### config.mk
export PLATFORM = ihp-sg13g2
export DESIGN_NAME = dp_sequencer
export DESIGN_NICKNAME = d
export VERILOG_FILES = /design/src/rtl/dp_sequencer.sv
export SDC_FILE = /design/constraint.sdc
export NUM_CORES = 1
export LEC_CHECK = 0
export BUFFER_PORTS_ARGS = -buffer_cell sg13g2_buf_2
export CAP_MARGIN = 25
export CORE_AREA = 18 18 94 97
export CTS_BUF_LIST = sg13g2_buf_4 sg13g2_buf_8
export DETAILED_ROUTE_END_ITERATION = 8
export DIE_AREA = 0 0 112 115
export GPL_ROUTABILITY_DRIVEN = 1
export PLACE_DENSITY = 0.75
export SYNTH_ARGS = -nofsm -noshare
export SYNTH_HDL_FRONTEND = slang
export SYNTH_SLANG_ARGS = --single-unit
### constraint.sdc
create_clock -name clk -period 1.9 [get_ports clk]
set_clock_uncertainty 0.2 [all_clocks]
set_input_delay 0.38 -clock clk [delete_from_list [all_inputs] [get_ports clk]]
set_output_delay 0.38 -clock clk [all_outputs]
set_load 0.05 [all_outputs]
### src/rtl/dp_sequencer.sv
// -----------------------------------------------------------------------------
// dp_sequencer
//
// Moore controller that steps the register-file / ALU datapath through one
// instruction per accepted start pulse. On an accepted start the {opcode, op}
// pair is latched, and the controller walks DECODE and then GET_A / GET_B /
// ALU / WR_RD / WR_IMM as the instruction requires. All outputs come from
// flops and depend only on the current state and the latched instruction.
// There is no combinational path from s, opcode or op to any output.
//
// Parameters
//   CNT_W         width of the retired-instruction counter
//   ILLEGAL_HALT  1: an illegal opcode parks in HALT until reset
//                 0: an illegal opcode returns to WAIT
//
// Ports
//   clk      rising-edge clock
//   reset    asynchronous reset, active low
//   s        start; sampled only while w = 1
//   opcode   instr[15:13] from the decoder
//   op       instr[12:11] from the decoder
//   nsel     one-hot register select (001 Rn, 010 Rd, 100 Rm, 000 none)
//   vsel     writeback source (00 C, 10 sximm8)
//   write    register-file write enable
//   loada / loadb / loadc / loads
//            datapath register load strobes
//   asel     forces ALU input A to zero
//   bsel     selects sximm5 for ALU input B (never asserted here)
//   w        idle, ready for s
//   done     high in the last state of a legal instruction
//   err      sticky illegal-instruction flag, cleared by the next accept
//   retired  count of completed legal instructions (wraps)
//
// Optional trace (define DP_SEQ_TRACE_EN)
//   last_state  encoded state held before the most recent state change
//   cyc         cycles spent outside WAIT by the current/last instruction
// -----------------------------------------------------------------------------
module dp_sequencer #(
    parameter int CNT_W        = 16,
    parameter int ILLEGAL_HALT = 0
) (
    input  logic             clk,
    input  logic             reset,
    input  logic             s,
    input  logic [2:0]       opcode,
    input  logic [1:0]       op,
    output logic [2:0]       nsel,
    output logic [1:0]       vsel,
    output logic             write,
    output logic             loada,
    output logic             loadb,
    output logic             loadc,
    output logic             loads,
    output logic             asel,
    output logic             bsel,
    output logic             w,
    output logic             done,
    output logic             err,
    output logic [CNT_W-1:0] retired
`ifdef DP_SEQ_TRACE_EN
    ,
    output logic [2:0]       last_state,
    output logic [3:0]       cyc
`endif
);

    typedef enum logic [2:0] {
        S_WAIT   = 3'd0,
        S_DECODE = 3'd1,
        S_GET_A  = 3'd2,
        S_GET_B  = 3'd3,
        S_ALU    = 3'd4,
        S_WR_RD  = 3'd5,
        S_WR_IMM = 3'd6,
        S_HALT   = 3'd7
    } state_t;

    // Datapath strobes, registered together so every output is a flop.
    typedef struct packed {
        logic [2:0] nsel;
        logic [1:0] vsel;
        logic       write;
        logic       loada;
        logic       loadb;
        logic       loadc;
        logic       loads;
        logic       asel;
        logic       bsel;
        logic       w;
        logic       done;
    } ctrl_t;

    localparam ctrl_t CTRL_IDLE = '{
        nsel: 3'b000, vsel: 2'b00, write: 1'b0, loada: 1'b0, loadb: 1'b0,
        loadc: 1'b0, loads: 1'b0, asel: 1'b0, bsel: 1'b0, w: 1'b1, done: 1'b0
    };

    // {opcode, op} encodings of the legal instructions
    localparam logic [4:0] I_MOV_IMM = 5'b110_10;
    localparam logic [4:0] I_MOV_REG = 5'b110_00;
    localparam logic [4:0] I_ADD     = 5'b101_00;
    localparam logic [4:0] I_CMP     = 5'b101_01;
    localparam logic [4:0] I_AND     = 5'b101_10;
    localparam logic [4:0] I_MVN     = 5'b101_11;

    state_t           state_q,   state_d;
    logic [4:0]       instr_q,   instr_d;
    logic             err_q,     err_d;
    logic [CNT_W-1:0] retired_q, retired_d;
    ctrl_t            ctrl_q,    ctrl_d;
`ifdef DP_SEQ_TRACE_EN
    logic [2:0]       last_state_q, last_state_d;
    logic [3:0]       cyc_q,        cyc_d;
`endif

    always_comb begin
        state_d   = state_q;
        instr_d   = instr_q;
        err_d     = err_q;
        retired_d = retired_q;

        // done_q marks the final state; the instruction retires as we leave it.
        if (ctrl_q.done) begin
            retired_d = retired_q + CNT_W'(1);
        end

        unique case (state_q)
            S_WAIT: begin
                if (s) begin
                    instr_d = {opcode, op};
                    err_d   = 1'b0;
                    state_d = S_DECODE;
                end
            end
            S_DECODE: begin
                case (instr_q)
                    I_MOV_IMM:              state_d = S_WR_IMM;
                    I_MOV_REG, I_MVN:       state_d = S_GET_B;
                    I_ADD, I_AND, I_CMP:    state_d = S_GET_A;
                    default: begin
                        err_d   = 1'b1;
                        state_d = (ILLEGAL_HALT != 0) ? S_HALT : S_WAIT;
                    end
                endcase
            end
            S_GET_A:  state_d = S_GET_B;
            S_GET_B:  state_d = S_ALU;
            // CMP only updates status, so it finishes in ALU.
            S_ALU:    state_d = (instr_q == I_CMP) ? S_WAIT : S_WR_RD;
            S_WR_RD:  state_d = S_WAIT;
            S_WR_IMM: state_d = S_WAIT;
            S_HALT:   state_d = S_HALT;
            default:  state_d = S_WAIT;
        endcase

        // Strobes are decoded from the state being entered and then registered,
        // so they line up with state_q on the following cycle.
        ctrl_d = '0;
        unique case (state_d)
            S_WAIT: ctrl_d.w = 1'b1;
            S_GET_A: begin
                ctrl_d.nsel  = 3'b001;
                ctrl_d.loada = 1'b1;
            end
            S_GET_B: begin
                ctrl_d.nsel  = 3'b100;
                ctrl_d.loadb = 1'b1;
            end
            S_ALU: begin
                ctrl_d.loadc = 1'b1;
                ctrl_d.loads = (instr_d == I_CMP);
                ctrl_d.done  = (instr_d == I_CMP);
                // MOV Rd,Rm and MVN pass only operand B through the ALU.
                ctrl_d.asel  = (instr_d == I_MOV_REG) || (instr_d == I_MVN);
            end
            S_WR_RD: begin
                ctrl_d.nsel  = 3'b010;
                ctrl_d.vsel  = 2'b00;
                ctrl_d.write = 1'b1;
                ctrl_d.done  = 1'b1;
            end
            S_WR_IMM: begin
                ctrl_d.nsel  = 3'b001;
                ctrl_d.vsel  = 2'b10;
                ctrl_d.write = 1'b1;
                ctrl_d.done  = 1'b1;
            end
            default: ctrl_d = '0;   // DECODE and HALT drive nothing
        endcase

`ifdef DP_SEQ_TRACE_EN
        last_state_d = last_state_q;
        if (state_d != state_q) begin
            last_state_d = state_q;
        end
        cyc_d = cyc_q;
        if (state_q == S_WAIT) begin
            if (s) begin
                cyc_d = 4'd0;
            end
        end else begin
            cyc_d = cyc_q + 4'd1;
        end
`endif
    end

    always_ff @(posedge clk or negedge reset) begin
        if (!reset) begin
            state_q   <= S_WAIT;
            instr_q   <= '0;
            err_q     <= 1'b0;
            retired_q <= '0;
            ctrl_q    <= CTRL_IDLE;
`ifdef DP_SEQ_TRACE_EN
            last_state_q <= '0;
            cyc_q        <= '0;
`endif
        end else begin
            state_q   <= state_d;
            instr_q   <= instr_d;
            err_q     <= err_d;
            retired_q <= retired_d;
            ctrl_q    <= ctrl_d;
`ifdef DP_SEQ_TRACE_EN
            last_state_q <= last_state_d;
            cyc_q        <= cyc_d;
`endif
        end
    end

    assign nsel    = ctrl_q.nsel;
    assign vsel    = ctrl_q.vsel;
    assign write   = ctrl_q.write;
    assign loada   = ctrl_q.loada;
    assign loadb   = ctrl_q.loadb;
    assign loadc   = ctrl_q.loadc;
    assign loads   = ctrl_q.loads;
    assign asel    = ctrl_q.asel;
    assign bsel    = ctrl_q.bsel;
    assign w       = ctrl_q.w;
    assign done    = ctrl_q.done;
    assign err     = err_q;
    assign retired = retired_q;
`ifdef DP_SEQ_TRACE_EN
    assign last_state = last_state_q;
    assign cyc        = cyc_q;
`endif

endmodule
### ihp-sg13g2_excerpts/config.mk
# Some lines of ihp-sg13g2/config.mk
# A value set with ?= is a default, which the design's own settings replace.
export DONT_USE_CELLS += \
sg13g2_lgcp_1 \
sg13g2_sighold \
sg13g2_slgcp_1 \
sg13g2_dfrbp_2
export MIN_ROUTING_LAYER    ?= Metal2
export MAX_ROUTING_LAYER    ?= Metal5
### ihp-sg13g2_excerpts/tech.lef
# Some lines of ihp-sg13g2/lef/sg13g2_tech.lef
LAYER Metal1
  TYPE ROUTING ;
  DIRECTION HORIZONTAL ;
  PITCH 0.42 ;
  WIDTH 0.16 ;
END Metal1
LAYER Metal2
  TYPE ROUTING ;
  DIRECTION VERTICAL ;
  PITCH 0.48 ;
  WIDTH 0.20 ;
END Metal2
LAYER Metal3
  TYPE ROUTING ;
  DIRECTION HORIZONTAL ;
  PITCH 0.42 ;
  WIDTH 0.20 ;
END Metal3
LAYER Metal4
  TYPE ROUTING ;
  DIRECTION VERTICAL ;
  PITCH 0.48 ;
  WIDTH 0.20 ;
END Metal4
LAYER Metal5
  TYPE ROUTING ;
  DIRECTION HORIZONTAL ;
  PITCH 0.42 ;
  WIDTH 0.20 ;
END Metal5
# Some lines of ihp-sg13g2/lef/sg13g2_stdcell.lef
SITE CoreSite
  CLASS CORE ;
  SIZE 0.48 BY 3.78 ;
END CoreSite
### ihp-sg13g2_excerpts/setRC.tcl
# Some lines of ihp-sg13g2/setRC.tcl
# kohm/um and pF/um, for estimates until the routed wires are extracted.
set_layer_rc -layer Metal2 -resistance 2.53519E-03 -capacitance 1.69121E-04
set_layer_rc -layer Metal3 -resistance 1.54329E-03 -capacitance 1.82832E-04
set_layer_rc -layer Metal4 -resistance 6.31424E-04 -capacitance 1.66454E-04
set_layer_rc -layer Metal5 -resistance 6.84051E-04 -capacitance 8.57431E-05
set_wire_rc -signal -resistance 2.07259E-03 -capacitance 1.73072E-04
set_wire_rc -clock -resistance 2.48603E-03 -capacitance 1.44812E-04
### ihp-sg13g2_excerpts/cells.lib
/* Parts of the Liberty data used for synthesis and timing (excerpt, values as in the source).
   Cells: for some kinds of gate, the type with the most total area after synthesis of run 1. It
   also covers part of the worst setup path after layout of run 1. Some of that path's arcs have
   their delay table, in full. Everything else is left out. */
/* ihp-sg13g2/lib/sg13g2_stdcell_typ_1p20V_25C.lib */
library (sg13g2_stdcell_typ_1p20V_25C) {
  delay_model : table_lookup;
  capacitive_load_unit (1,pf);
  leakage_power_unit : "1pW";
  time_unit : "1ns";
  voltage_unit : "1V";
  nom_temperature : 25;
  nom_voltage : 1.2;
  operating_conditions (sg13g2_stdcell_typ_1p20V_25C) {
    process : 1;
    temperature : 25;
    voltage : 1.2;
  }
  lu_table_template (TIMING_DELAY_7x7ds1) {
    variable_1 : input_net_transition;
    variable_2 : total_output_net_capacitance;
  }
  cell (sg13g2_dfrbpq_1) {
    area : 48.9888;
    cell_leakage_power : 510.516;
    pin (Q) {
      direction : "output";
      function : "IQ";
      timing () {
        related_pin : "CLK";
        timing_sense : non_unate;
        timing_type : rising_edge;
        cell_rise (TIMING_DELAY_7x7ds1) {
          index_1 ("0.0186, 0.0966, 0.174, 0.3294, 0.6408, 1.263, 2.5074");
          index_2 ("0.001, 0.0234, 0.039, 0.0648, 0.108, 0.18, 0.3");
          values ( \
            "0.156312, 0.221556, 0.264872, 0.336742, 0.456284, 0.655461, 0.98727", \
            "0.193883, 0.259702, 0.303134, 0.374646, 0.494267, 0.693571, 1.02603", \
            "0.219552, 0.28525, 0.328671, 0.400172, 0.519756, 0.718981, 1.05283", \
            "0.258003, 0.323679, 0.367198, 0.438686, 0.558207, 0.75734, 1.0894", \
            "0.313349, 0.378983, 0.422406, 0.494019, 0.613563, 0.812697, 1.14462", \
            "0.389671, 0.455303, 0.498808, 0.570266, 0.689911, 0.889149, 1.22102", \
            "0.492522, 0.55849, 0.601935, 0.673454, 0.793027, 0.992345, 1.32417" \
          );
        }
      }
    }
    pin (CLK) {
      direction : "input";
      capacitance : 0.00276968;
    }
    pin (D) {
      direction : "input";
      capacitance : 0.00141962;
    }
    pin (RESET_B) {
      direction : "input";
      capacitance : 0.00508666;
    }
    ff (IQ,IQN) {
      clear : "RESET_B'";
      clocked_on : "CLK";
      next_state : "D";
    }
  }
  cell (sg13g2_mux2_1) {
    area : 18.144;
    cell_leakage_power : 246.339;
    pin (X) {
      direction : "output";
      function : "(!S*A0)+(S*A1)";
    }
    pin (A0) {
      direction : "input";
      capacitance : 0.00278055;
    }
    pin (A1) {
      direction : "input";
      capacitance : 0.00288461;
    }
    pin (S) {
      direction : "input";
      capacitance : 0.00505031;
    }
  }
  cell (sg13g2_nand2_1) {
    area : 7.2576;
    cell_leakage_power : 81.2456;
    pin (Y) {
      direction : "output";
      function : "!(A*B)";
    }
    pin (A) {
      direction : "input";
      capacitance : 0.00288593;
    }
    pin (B) {
      direction : "input";
      capacitance : 0.00297812;
    }
  }
  cell (sg13g2_nand4_1) {
    area : 10.8864;
    pin (Y) {
      direction : "output";
      function : "!(A*B*C*D)";
      timing () {
        related_pin : "D";
        timing_sense : negative_unate;
        timing_type : combinational;
        cell_fall (TIMING_DELAY_7x7ds1) {
          index_1 ("0.0186, 0.0966, 0.174, 0.3294, 0.6408, 1.263, 2.5074");
          index_2 ("0.001, 0.0234, 0.039, 0.0648, 0.108, 0.18, 0.3");
          values ( \
            "0.0829563, 0.26089, 0.383439, 0.585524, 0.924268, 1.4886, 2.429", \
            "0.108794, 0.289985, 0.412895, 0.615797, 0.954387, 1.51909, 2.45905", \
            "0.1265, 0.313436, 0.436884, 0.639755, 0.978807, 1.54337, 2.48389", \
            "0.15249, 0.354015, 0.480567, 0.684932, 1.02435, 1.58912, 2.53059", \
            "0.187634, 0.422377, 0.557601, 0.77073, 1.11463, 1.68012, 2.62139", \
            "0.228723, 0.531543, 0.685669, 0.918641, 1.28188, 1.86062, 2.80524", \
            "0.284925, 0.693449, 0.885356, 1.15815, 1.56272, 2.18255, 3.1595" \
          );
        }
      }
    }
    pin (A) {
      direction : "input";
      capacitance : 0.00287103;
    }
    pin (B) {
      direction : "input";
      capacitance : 0.00301034;
    }
    pin (C) {
      direction : "input";
      capacitance : 0.00302907;
    }
    pin (D) {
      direction : "input";
      capacitance : 0.00299934;
    }
  }
  cell (sg13g2_xnor2_1) {
    area : 14.5152;
    cell_leakage_power : 194.767;
    pin (Y) {
      direction : "output";
      function : "!(A^B)";
    }
    pin (A) {
      direction : "input";
      capacitance : 0.00562179;
    }
    pin (B) {
      direction : "input";
      capacitance : 0.00508831;
    }
  }
}
# Word level (Yosys, flattened, before mapping)
# Cells that the tools add are included.
dict set report word_totals {
  in_bits 8
  word_cells 65
  out_inout_bits 31
  register_bits 38
}
dict set report classes {
  reduce_logical 11
  addsub 1
  muxes 16
  eq_ne 23
}
# operator count
set op_table {}
lappend op_table {{$eq 5x5->1 const B} 9}
lappend op_table {{$eq 3x3->1 const B} 7}
lappend op_table {{$pmux 3 s7} 1}
lappend op_table {{$pmux 3 s3} 2}
lappend op_table {{$add 16x1->16 const B} 1}
lappend op_table {{$eq 3x2->1 const B} 4}
lappend op_table {{$mux 5} 2}
lappend op_table {{$mux 3} 3}
lappend op_table {{$reduce_or 2->1} 4}
lappend op_table {{$logic_not 3->1} 2}
lappend op_table {{$pmux 3 s2} 1}
lappend op_table {{$reduce_or 6->1} 1}
lappend op_table {{$mux 1} 5}
lappend op_table {{$ne 2x2->1 const B} 2}
lappend op_table {{$pmux 1 s2} 2}
lappend op_table {{$eq 3x1->1 const B} 1}
lappend op_table {{$reduce_and 3->1} 1}
lappend op_table {{$reduce_or 3->1} 1}
lappend op_table {{$reduce_bool 2->1} 1}
lappend op_table {{$logic_or 1x1->1} 1}

# Longest topological paths before layout
# Gate-level depths: netlist of run 1.
dict set report depth {
  ltp_word 7
  mapped_depth 6
  ltp_nobuf 5
}

# Worst setup path after synthesis of run 1
# Ideal clock, no wire load.
dict set report synth_path {
  path_type {flip-flop to flip-flop}
  start {register ctrl_q (netlist bit done)}
  end {register retired_q[15], in the netlist retired[15]}
  period_less_slack_ns 1.630
  arrival_time_ns 1.301
  n_path_buf 0
  path_slack_ns 0.270
  path_stages_with_launch 6
  required_time_ns 1.571
  setup_ns 0.129
  path_cell_list {dfrbpq_1 -> nand4_1 -> or4_1 -> nor4_2 -> nand3_1 -> xnor2_1}
}
# element line_no
set synth_rtl {}
lappend synth_rtl {{start: declaration} 110} ;# ctrl_t ctrl_q, ctrl_d;
lappend synth_rtl {{start signal: assignment} 223} ;# ctrl_q <= ctrl_d;
lappend synth_rtl {{end signal: assignment} 222} ;# retired_q <= retired_d;
lappend synth_rtl {{end: declaration} 109} ;# logic [CNT_W-1:0] retired_q, retired_d;

# Use of the excerpt's cells after synthesis of run 1
# cell_type count total_area_um2
set synth_cell_usage {}
lappend synth_cell_usage {dfrbpq_1 36 1763.6}
lappend synth_cell_usage {xnor2_1 11 159.7}
lappend synth_cell_usage {nand2_1 13 94.3}
lappend synth_cell_usage {mux2_1 5 90.7}
lappend synth_cell_usage {nand4_1 4 43.5}
lappend synth_cell_usage {{other types (20)} 66 615.1}
lappend synth_cell_usage {total 135 2767.0}

# Worst setup path after layout of run 1, arc by arc
# With extracted wires. A load is pins plus wire; the timer also models wire resistance, so a delay can differ from the table's value at that load.
dict set report layout_path_start {
  path_type {flip-flop to flip-flop}
  launch_clk_at_ns 0.2196
}
# cell_type pins edge_in_out input_wire_delay_ns input_slew_ns load_cap_pF arc_delay_ns out_arrival_ns
set layout_arcs {}
lappend layout_arcs {dfrbpq_1 {CLK -> Q} {rise -> rise} 0.0000 0.0389 0.0226 0.2290 0.4486}
lappend layout_arcs {nand4_1 {D -> Y} {rise -> fall} 0.0001 0.0984 0.0216 0.2758 0.7246}
lappend layout_arcs {or4_1 {B -> X} {fall -> fall} 0.0002 0.2642 0.0187 0.3161 1.0408}
lappend layout_arcs {nor4_2 {C -> Y} {fall -> rise} 0.0002 0.0972 0.0136 0.1914 1.2324}
lappend layout_arcs {nand3_1 {C -> Y} {rise -> fall} 0.0001 0.1727 0.0060 0.1330 1.3655}
lappend layout_arcs {xnor2_1 {B -> Y} {fall -> fall} 0.0000 0.0819 0.0017 0.1008 1.4664}
dict set report layout_capture {
  arrival_time_ns 1.4664
  required_time_ns 1.8083
  path_slack_ns 0.3420
}

==> results of run 1 <==
==> area by class of cell <==
cell class                      count  area (um^2)  area share (%)
Clock buffer                        9        130.6           3.998
Multi-Input combinational cell     86        921.7           28.21
Sequential cell                    36         1764           53.97
Clock inverter                      4        21.77          0.6663
Inverter                            7        38.10           1.166
Tie cell                            2        14.52          0.4442
Timing Repair Buffer               43        377.4           11.55
==> worst register-to-register path, stage delays in order, from the launching register on <==
cell      delay [ps]
dfrbpq_1         230
nand4_1          280
or4_1            320
nor4_2           190
nand3_1          130
xnor2_1          100
==> synthesized netlist by cell type <==
cell type	n
a221oi_1	1
xor2_1	5
nor4_2	1
or3_1	1
nor2b_1	8
nand4_1	4
buf_1	5
or4_1	1
nand2_1	13
nand3b_1	2
a21oi_1	3
tielo	1
and2_1	2
or2_1	2
o21ai_1	3
dfrbpq_1	36
nor2_1	9
inv_1	7
xnor2_1	11
mux2_1	5
nand2b_1	2
nand3_1	7
nor4_1	2
a21o_1	1
nor3_1	3
==> state kept, by name, summed over array words and instances (netlist names), 2 cells and up <==
name     cells
instr_q      5
nsel         2
retired     16
state_q      3
==> kinds of logic (layout without fill, tap and decap cells) <==
group / after synthesis / count (layout) / share of synthesized area [%]
and+or+nand+nor: 57 / 57 / 18.69
DFF: 36 / 36 / 63.74
xor gates and xnor gates: 16 / 16 / 8.393
buffers and inverters: 12 / 63 / 2.689
AOI/OAI and AO/OA: 8 / 8 / 2.951
muxes: 5 / 5 / 3.279
other: 1 / 2 / 0.2623
==> power by group <==
group | internal (mW) | switching (mW)
sequential | 1.27 | 0.102
combinational | 0.205 | 0.359
clock | 0.180 | 0.173
total | 1.66 | 0.634
==> worst paths after layout <==
path | end | slack [ps]
setup / recovery | retired[15] | 340
hold / removal | retired[15] | 80
setup reg to reg | retired[15] | 340
hold reg to reg | retired[15] | 80
max in group asynchronous | retired[4] | 920
min in group asynchronous | w | 170
==> layer usage <==
metal | wire length (um) | part of all wire, %
Metal2 | 2516 | 55
Metal3 | 2005 | 44
Metal4 | 23 | 0.51
Metal5 | 0 | 0
==> through the flow <==
stage / area, um^2 / utilization (%) / total power [mW]
CTS: 3268 / 57.36 / 2.310
global placement: 3115 / 54.68 / 1.933
global route: 3268 / 57.36 / 2.397
detailed placement: 3115 / 54.68 / 1.954
floorplan: 2774 / - / 1.785
finish: 3268 / 57.36 / 2.292
==> qor.yml, run 1 <==
drt:
  drtIter0Drc: 73
  drt_pre_antenna_iters: 4
  viasPerCell: 5.684
  finalWirelength_mm: 4.545
  vias: 1063
  detail_route.wl_per_cell_um: 24.30
  drc: 0
  ant_nets: 0
floorplanning:
  taps: 0
  rows: 20
  dieArea_mm2: 0.01288
  start_util_pct: 48.57
  io_pins: 39
  dieWidth_um: 112
  coreArea_mm2: 0.005697
  die_h_um: 115
critical_path:
  cp.arrival_ps: 1470
  cp_top_family: "simple AND/OR/NAND/NOR gates"
  cpMaxStageDelayCell: "or4_1"
  cp-start-kind: "flop"
  path_cells: "nand4_1, or4_1, nor4_2, nand3_1, xnor2_1"
  crit_type: "reg2reg"
  crit_buf_inv: 0
  cp-end-kind: "flop"
  cp_num_cells: 5
  cp_data_required_time_ps: 1810
  cp_max_fo: 5
  critPathLaunch: "done"
  reg2reg_depth: 5
  slowest_delay_ps: 320
  r2r-start: "done"
place:
  post-place-ws_ps: 349.5
  place.gp.congestion: 0.5024
  dp_cells: 174
  io_buffers: 36
  hpwlAfterDp_mm: 3.602
cts:
  path_clk_slew_ps: 40
  hold_buffers: 0
  cts_htree_levels: 3
  clk_latency_ps: 220
  cts_setup_buffers: 0
  clock-root-buffer: "buf_4"
  cts_buffers: 9
  cts_resized: 0
  cts_buffer_depth: 2
  cts_tree: "built"
  clkSinkCount: 36
logic_synthesis:
  syn_area_mm2: 0.002767
  synth.avg_cell_area_um2: 20.50
  syn_inst: 135
  ys_seq_area_share_pct: 63.74
  synth_cell_types: 25
  yosysWarningCount: 1
  synth_top_area_cell: "dfrbpq_1"
  yosysTopAreaCellShare_pct: 63.74
  synthTopCellsByArea: "dfrbpq_1 (64%), xnor2_1 (5.8%), nand2_1 (3.4%)"
  ys_ff_latch: 36
sta:
  setup_violations: 0
  worstMarginPinSlew_ps: 264.2
  hold_viol_final: 0
  layout_min_cycle_time_ps: 1558
  final-max-slew-violation-count: 0
  period_share_pct: 82.00
  tns_ps: 0
  layout_setup_ws_ps: 341.9
  slew_headroom_pct: 89.46
  rsz0062_at_grt: "false"
  whs_ps: 80.29
  clock.fmax_ghz: 0.6418
  drv_fanout: 0
global_routing:
  metal3_usage_pct: 8.237
  grt_max_degree: 9
  grt_busiest_layer: "Metal2"
  grt_use_metal4_pct: 0
  grt_pass1_vias: 1127
  grt_pass1_wl_mm: 7.178
  gr-usage-metal2_pct: 13.86
  antenna_found_initial: 0
  overflow: 0
  track_usage_pct: 5.327
worst_hold_path:
  min_from: "retired[15]"
  min_path_cells: 1
  hp-class: "reg2reg"
finish:
  drive_gt1_share_pct: 24.60
  antenna_cells: 0
  fin_nets: 193
  fill_cells: 317
  layout.cells.non_filler: 187
  areaGrowthSynthToFinish_pct: 18.10
  final_cell_mix: "dfrbpq_1 (36), buf_2 (36), nand2_1 (13), inv_1 (11), xnor2_1 (11)"
power:
  power_leakage_nw: 166.0
  p_per_area_mw_per_mm2: 701.5
  ir_worst_vdd_v: 0.006059
status:
  status: "completed"
job:
  cap_violations: 0
Note: power is estimated with default switching activity, not from simulation.
==> inputs of run 2 (changes only) <==
- clock period: 1.9 -> 1.5 ns (I/O delays scaled with it)
==> run 2 against run 1 <==
Against the previous run:
- worst setup slack worse by 240 ps
- fmax up 11%
- final area is 1.4% higher
- sequential share of layout area shrank 0.52 points
- register-to-register slack worse by 240 ps
- via count down 0.56%
- first-iteration DRC count rose by 12%
- critical endpoint unchanged
- largest power group unchanged
==> qor.yml, run 2 (synthesis results as in run 1) <==
place:
  place.gp.congestion: 0.4766
  io_buffers: 36
  post-place-ws_ps: 100.0
  hpwlAfterDp_mm: 3.518
global_routing:
  grt_max_degree: 9
  antenna_found_initial: 0
  overflow: 0
  grt_pass1_vias: 1100
  track_usage_pct: 5.294
  grt_pass1_wl_mm: 7.142
sta:
  setup_violations: 0
  layout_setup_ws_ps: 99.85
  slew_headroom_pct: 89.42
  worstMarginPinSlew_ps: 265.3
  rsz0062_at_grt: "true"
  drv_fanout: 0
  final-max-slew-violation-count: 0
  period_share_pct: 93.34
  hold_viol_final: 0
  clock.fmax_ghz: 0.7142
  layout_min_cycle_time_ps: 1400
drt:
  drc: 0
  metal4WireLength_um: 17
  finalWirelength_mm: 4.499
  drtIter0Drc: 82
  detail_route.wl_per_cell_um: 23.55
  ant_nets: 0
  drt_pre_antenna_iters: 4
  viasPerCell: 5.534
  metal3_length_mm: 1.857
  vias: 1057
  wl_metal2_mm: 2.624
cts:
  clkSinkCount: 36
  cts_tree: "built"
  cts_buffer_depth: 2
  cts_htree_levels: 3
  path_clk_slew_ps: 50
  hold_buffers: 0
  clk_latency_ps: 230
  cts_buffers: 9
  clock-root-buffer: "buf_4"
finish:
  drive_gt1_share_pct: 28.27
  multi_input_area_um2: 932.6
  final_common_cell: "buf_2"
  utilization_pct: 58.15
  final_cell_mix: "buf_2 (38), dfrbpq_1 (32), inv_1 (14), nand2_1 (13), xnor2_1 (11)"
  fill_cells: 301
  areaGrowthSynthToFinish_pct: 19.74
  fin_nets: 194
  antenna_cells: 0
  largest_register_ffs: 16
  regArea_mm2: 0.001771
power:
  p_sw_uw: 807.0
  ir_worst_vdd_v: 0.01041
  p_comb_share_pct: 24.5
  clockPowerShare_pct: 15.7
  power_leakage_nw: 167.7
  power.total_mw: 2.930
  p_sw_share_pct: 27.54
  p_per_area_mw_per_mm2: 884.4
  seq_power_share_pct: 59.8
  p_int_mw: 2.123
floorplanning:
  rows: 20
  dieWidth_um: 112
  taps: 0
  io_pins: 39
  dieArea_mm2: 0.01288
  coreArea_mm2: 0.005697
  start_util_pct: 48.57
  die_h_um: 115
critical_path:
  cp_max_fo: 5
  cp_data_required_time_ps: 1400
  slowest_delay_ps: 260
  cpMaxStageDelayCell: "or4_1"
  crit_type: "reg2reg"
  path_cells: "nand4_1, or4_1, nor4_2, nand3_1, xnor2_1"
  cp-end-kind: "flop"
  cp.arrival_ps: 1300
  cp-start-kind: "flop"
job:
  cap_violations: 0
status:
  status: "completed"
worst_hold_path:
  hp-class: "in2reg"
==> run 2: changes by cell type in the layout (fill, tap and decap cells not counted), sizes merged <==
cell / before / now
buf: 52 / 53
inv: 11 / 14
==> run 2: routing by layer <==
layer	share of wire, %	vias to the layer above	track usage, %
Metal1	-	582	-
Metal2	58	467	14.49
Metal3	41	8	7.673
Metal4	0.38	0	0
Metal5	0	-	0
==> run 2: stage by stage <==
stage | setup TNS, ps | instances | hold WS (ps) | cell area, um^2
6_report | 0 | 191 | 62.56 | 3313
5_1_grt | -35.86 | 191 | 44.24 | 3313
4_1_cts | 0 | 191 | 57.35 | 3302
3_5_place_dp | 0 | 175 | 78.37 | 3133
3_3_place_gp | 0 | 175 | 76.75 | 3133
2_1_floorplan | 0 | 136 | 76.48 | 2781
==> run 2: final cells by class <==
cell class / count / share of cell area, %
multi-input combinational: 86 / 28.15
timing repair buffer: 44 / 11.72
tie: 2 / 0.4381
sequential: 36 / 53.45
clock buffer: 9 / 3.943
clock inverter: 7 / 1.150
inverter: 7 / 1.150
==> run 2: worst max-delay path, delay by kind of cell, from the launching register on <==
kind / cells / cell delay [ps]
DFF: 1 / 210
xor gates and xnor gates: 1 / 100
and+or+nand+nor: 4 / 770
==> run 2: repair_timing <==
action / 4_1_cts / 5_1_grt
endpoints found under the setup margin: 0 / 4
resized for setup: 0 / 2
setup buffers: 0 / 0
hold endpoints to repair: 0 / 0
==> run 2: worst paths after layout <==
check                      slack [ps]        start  depth (start not counted)          end
setup / recovery                  100   retired[0]                          5  retired[15]
setup reg to reg                  100   retired[0]                          5  retired[15]
min in group asynchronous         100        reset                          1      nsel[0]
max in group asynchronous         650        reset                          3   state_q[2]
hold reg to reg                    80  retired[15]                          1  retired[15]
hold / removal                     60    opcode[2]                          2   instr_q[4]
==> run 2: power groups by stage <==
stage | Combinational [mW] | Clock, mW | Sequential [mW]
floorplan | 0.338 | 0 | 1.93
global placement | 0.708 | 0 | 1.75
detailed placement | 0.717 | 0 | 1.77
CTS | 0.721 | 0.473 | 1.75
global route | 0.771 | 0.516 | 1.78
finish | 0.718 | 0.460 | 1.75
==> inputs of run 3 (changes only) <==
- CORE_AREA: 18 18 94 97 -> 22 22 98 101
- DIE_AREA: 0 0 112 115 -> 0 0 120 123
==> run 3 against run 2 <==
Against the previous run:
- worst setup slack better by 14 ps
- largest cell class unchanged
- die area up 15%
- sequential cell count unchanged
- via count up 1.2%
- clock-buffer cell count unchanged
- fmax up 1.0%
- final area down 0.44%
- first-iteration DRC count down 35%
- sequential share of layout area up 0.24 points
- sequential power about the same
==> qor.yml, run 3 (synthesis results as in run 1) <==
floorplanning:
  die_h_um: 123
  start_util_pct: 48.26
  dieArea_mm2: 0.01476
  io_pins: 39
  dieWidth_um: 120
  taps: 0
  rows: 20
  coreArea_mm2: 0.005734
power:
  ir_worst_vdd_v: 0.005279
  p_per_area_mw_per_mm2: 888.6
  power.total_mw: 2.931
  power_leakage_nw: 169.0
global_routing:
  antenna_found_initial: 0
  track_usage_pct: 4.737
  grt_pass1_wl_mm: 7.423
  grt_pass1_vias: 1162
  overflow: 0
  grt_max_degree: 9
critical_path:
  cp.arrival_ps: 1280
  crit_type: "reg2reg"
  critPathLaunch: "retired[0]"
  worstSetupEndpoint: "retired[15]"
  cp_data_required_time_ps: 1390
  reg2reg_depth: 5
  r2r-start: "retired[0]"
  cp_max_fo: 5
  reg2reg_setup_slack_ps: 110
  cp-start-kind: "flop"
  cp-end-kind: "flop"
  r2r-end: "retired[15]"
place:
  post-place-ws_ps: 80.41
  hpwlAfterDp_mm: 3.712
  place.gp.congestion: 0.5037
  io_buffers: 36
status:
  status: "completed"
sta:
  tns_ps: 0
  hold_viol_final: 0
  rsz0062_at_grt: "false"
  period_share_pct: 92.41
  clock.fmax_ghz: 0.7214
  setup_violations: 0
  worstMarginPinSlew_ps: 256.1
  drv_fanout: 0
  final-max-slew-violation-count: 0
  layout_min_cycle_time_ps: 1386
  layout_setup_ws_ps: 113.9
  slew_headroom_pct: 89.79
drt:
  ant_nets: 0
  metal3_length_mm: 2.035
  drtIter0Drc: 53
  vias: 1070
  highest_layer: "Metal4"
  drc: 0
  drt_pre_antenna_iters: 4
  finalWirelength_mm: 4.767
  metal4WireLength_um: 102
  wl_metal2_mm: 2.629
  detail_route.wl_per_cell_um: 24.96
  viasPerCell: 5.602
finish:
  utilization_pct: 57.53
  final_common_cell: "buf_2"
  final_cell_mix: "buf_2 (36), dfrbpq_1 (32), inv_1 (14), nand2_1 (13), xnor2_1 (11)"
  antenna_cells: 0
  drive_gt1_share_pct: 26.18
  largest_register_ffs: 16
  areaGrowthSynthToFinish_pct: 19.21
  fin_nets: 194
cts:
  clkSinkCount: 36
  cts_buffers: 9
  clk_latency_ps: 220
  clock-root-buffer: "buf_4"
  cts_tree: "built"
  cts_setup_buffers: 0
  path_clk_slew_ps: 40
  cts_htree_levels: 3
  cts_buffer_depth: 2
job:
  cap_violations: 0
worst_hold_path:
  hp-class: "in2async"
run 3: changes by cell type in the layout (fill, tap and decap cells not counted):
cell,change
buf_2,-2
nor3_2,-1
nor2b_1,+1
nor3_1,+1
buf_1,+2
nor2b_2,-1
run 3: metrics by stage:
step	std cells	hold WS (ps)	cell area (um^2)
after detailed placement	175	76.73	3130
after floorplan	136	76.48	2781
after global placement	175	73.18	3130
after CTS	191	61.16	3299
final	191	70.16	3299
after global routing	191	50.91	3299
run 3: timing repair:
item                       CTS  global route
setup endpoints to repair    0             1
hold buffers                 0             0
gates resized for setup      0             0
run 3: worst max-delay path, stage by stage, from the launching register on:
cell and delay, ps:
dfrbpq_2 210, nand4_1 170, or4_1 240, nor4_2 180, nand3_1 140, xnor2_1 120
run 3: report_power, final:
part	total [mW]	internal (mW)	switching, mW
combinational	0.724	0.264	0.460
sequential	1.75	1.62	0.130
clock	0.456	0.234	0.222
run 3: area by class of cell:
| type | instances | area (um^2) |
|---|---|---|
| Inverter | 7 | 38.10 |
| Multi-Input combinational cell | 86 | 921.7 |
| Fill cell | 310 | 2435 |
| Timing Repair Buffer | 44 | 384.7 |
| Sequential cell | 36 | 1771 |
| Tie cell | 2 | 14.52 |
| Clock buffer | 9 | 130.6 |
| Clock inverter | 7 | 38.10 |
run 3: per-layer routing:
metal | GRT usage (%) | vias to the layer above
Metal4 | 0.2511 | 0
Metal5 | 0 | -
Metal3 | 6.852 | 21
Metal1 | - | 583
Metal2 | 12.49 | 466
run 3: how the worst min path moves through the flow:
stage                        to  cells after the start         from  slack [ps]
CTS                  instr_q[3]                      2    opcode[1]          60
global route         instr_q[2]                      2    opcode[0]          50
finish                  nsel[1]                      1        reset          70
detailed placement   retired[0]                      1         done          80
global placement    retired[15]                      1  retired[15]          70
floorplan               vsel[1]                      1   instr_q[2]          80
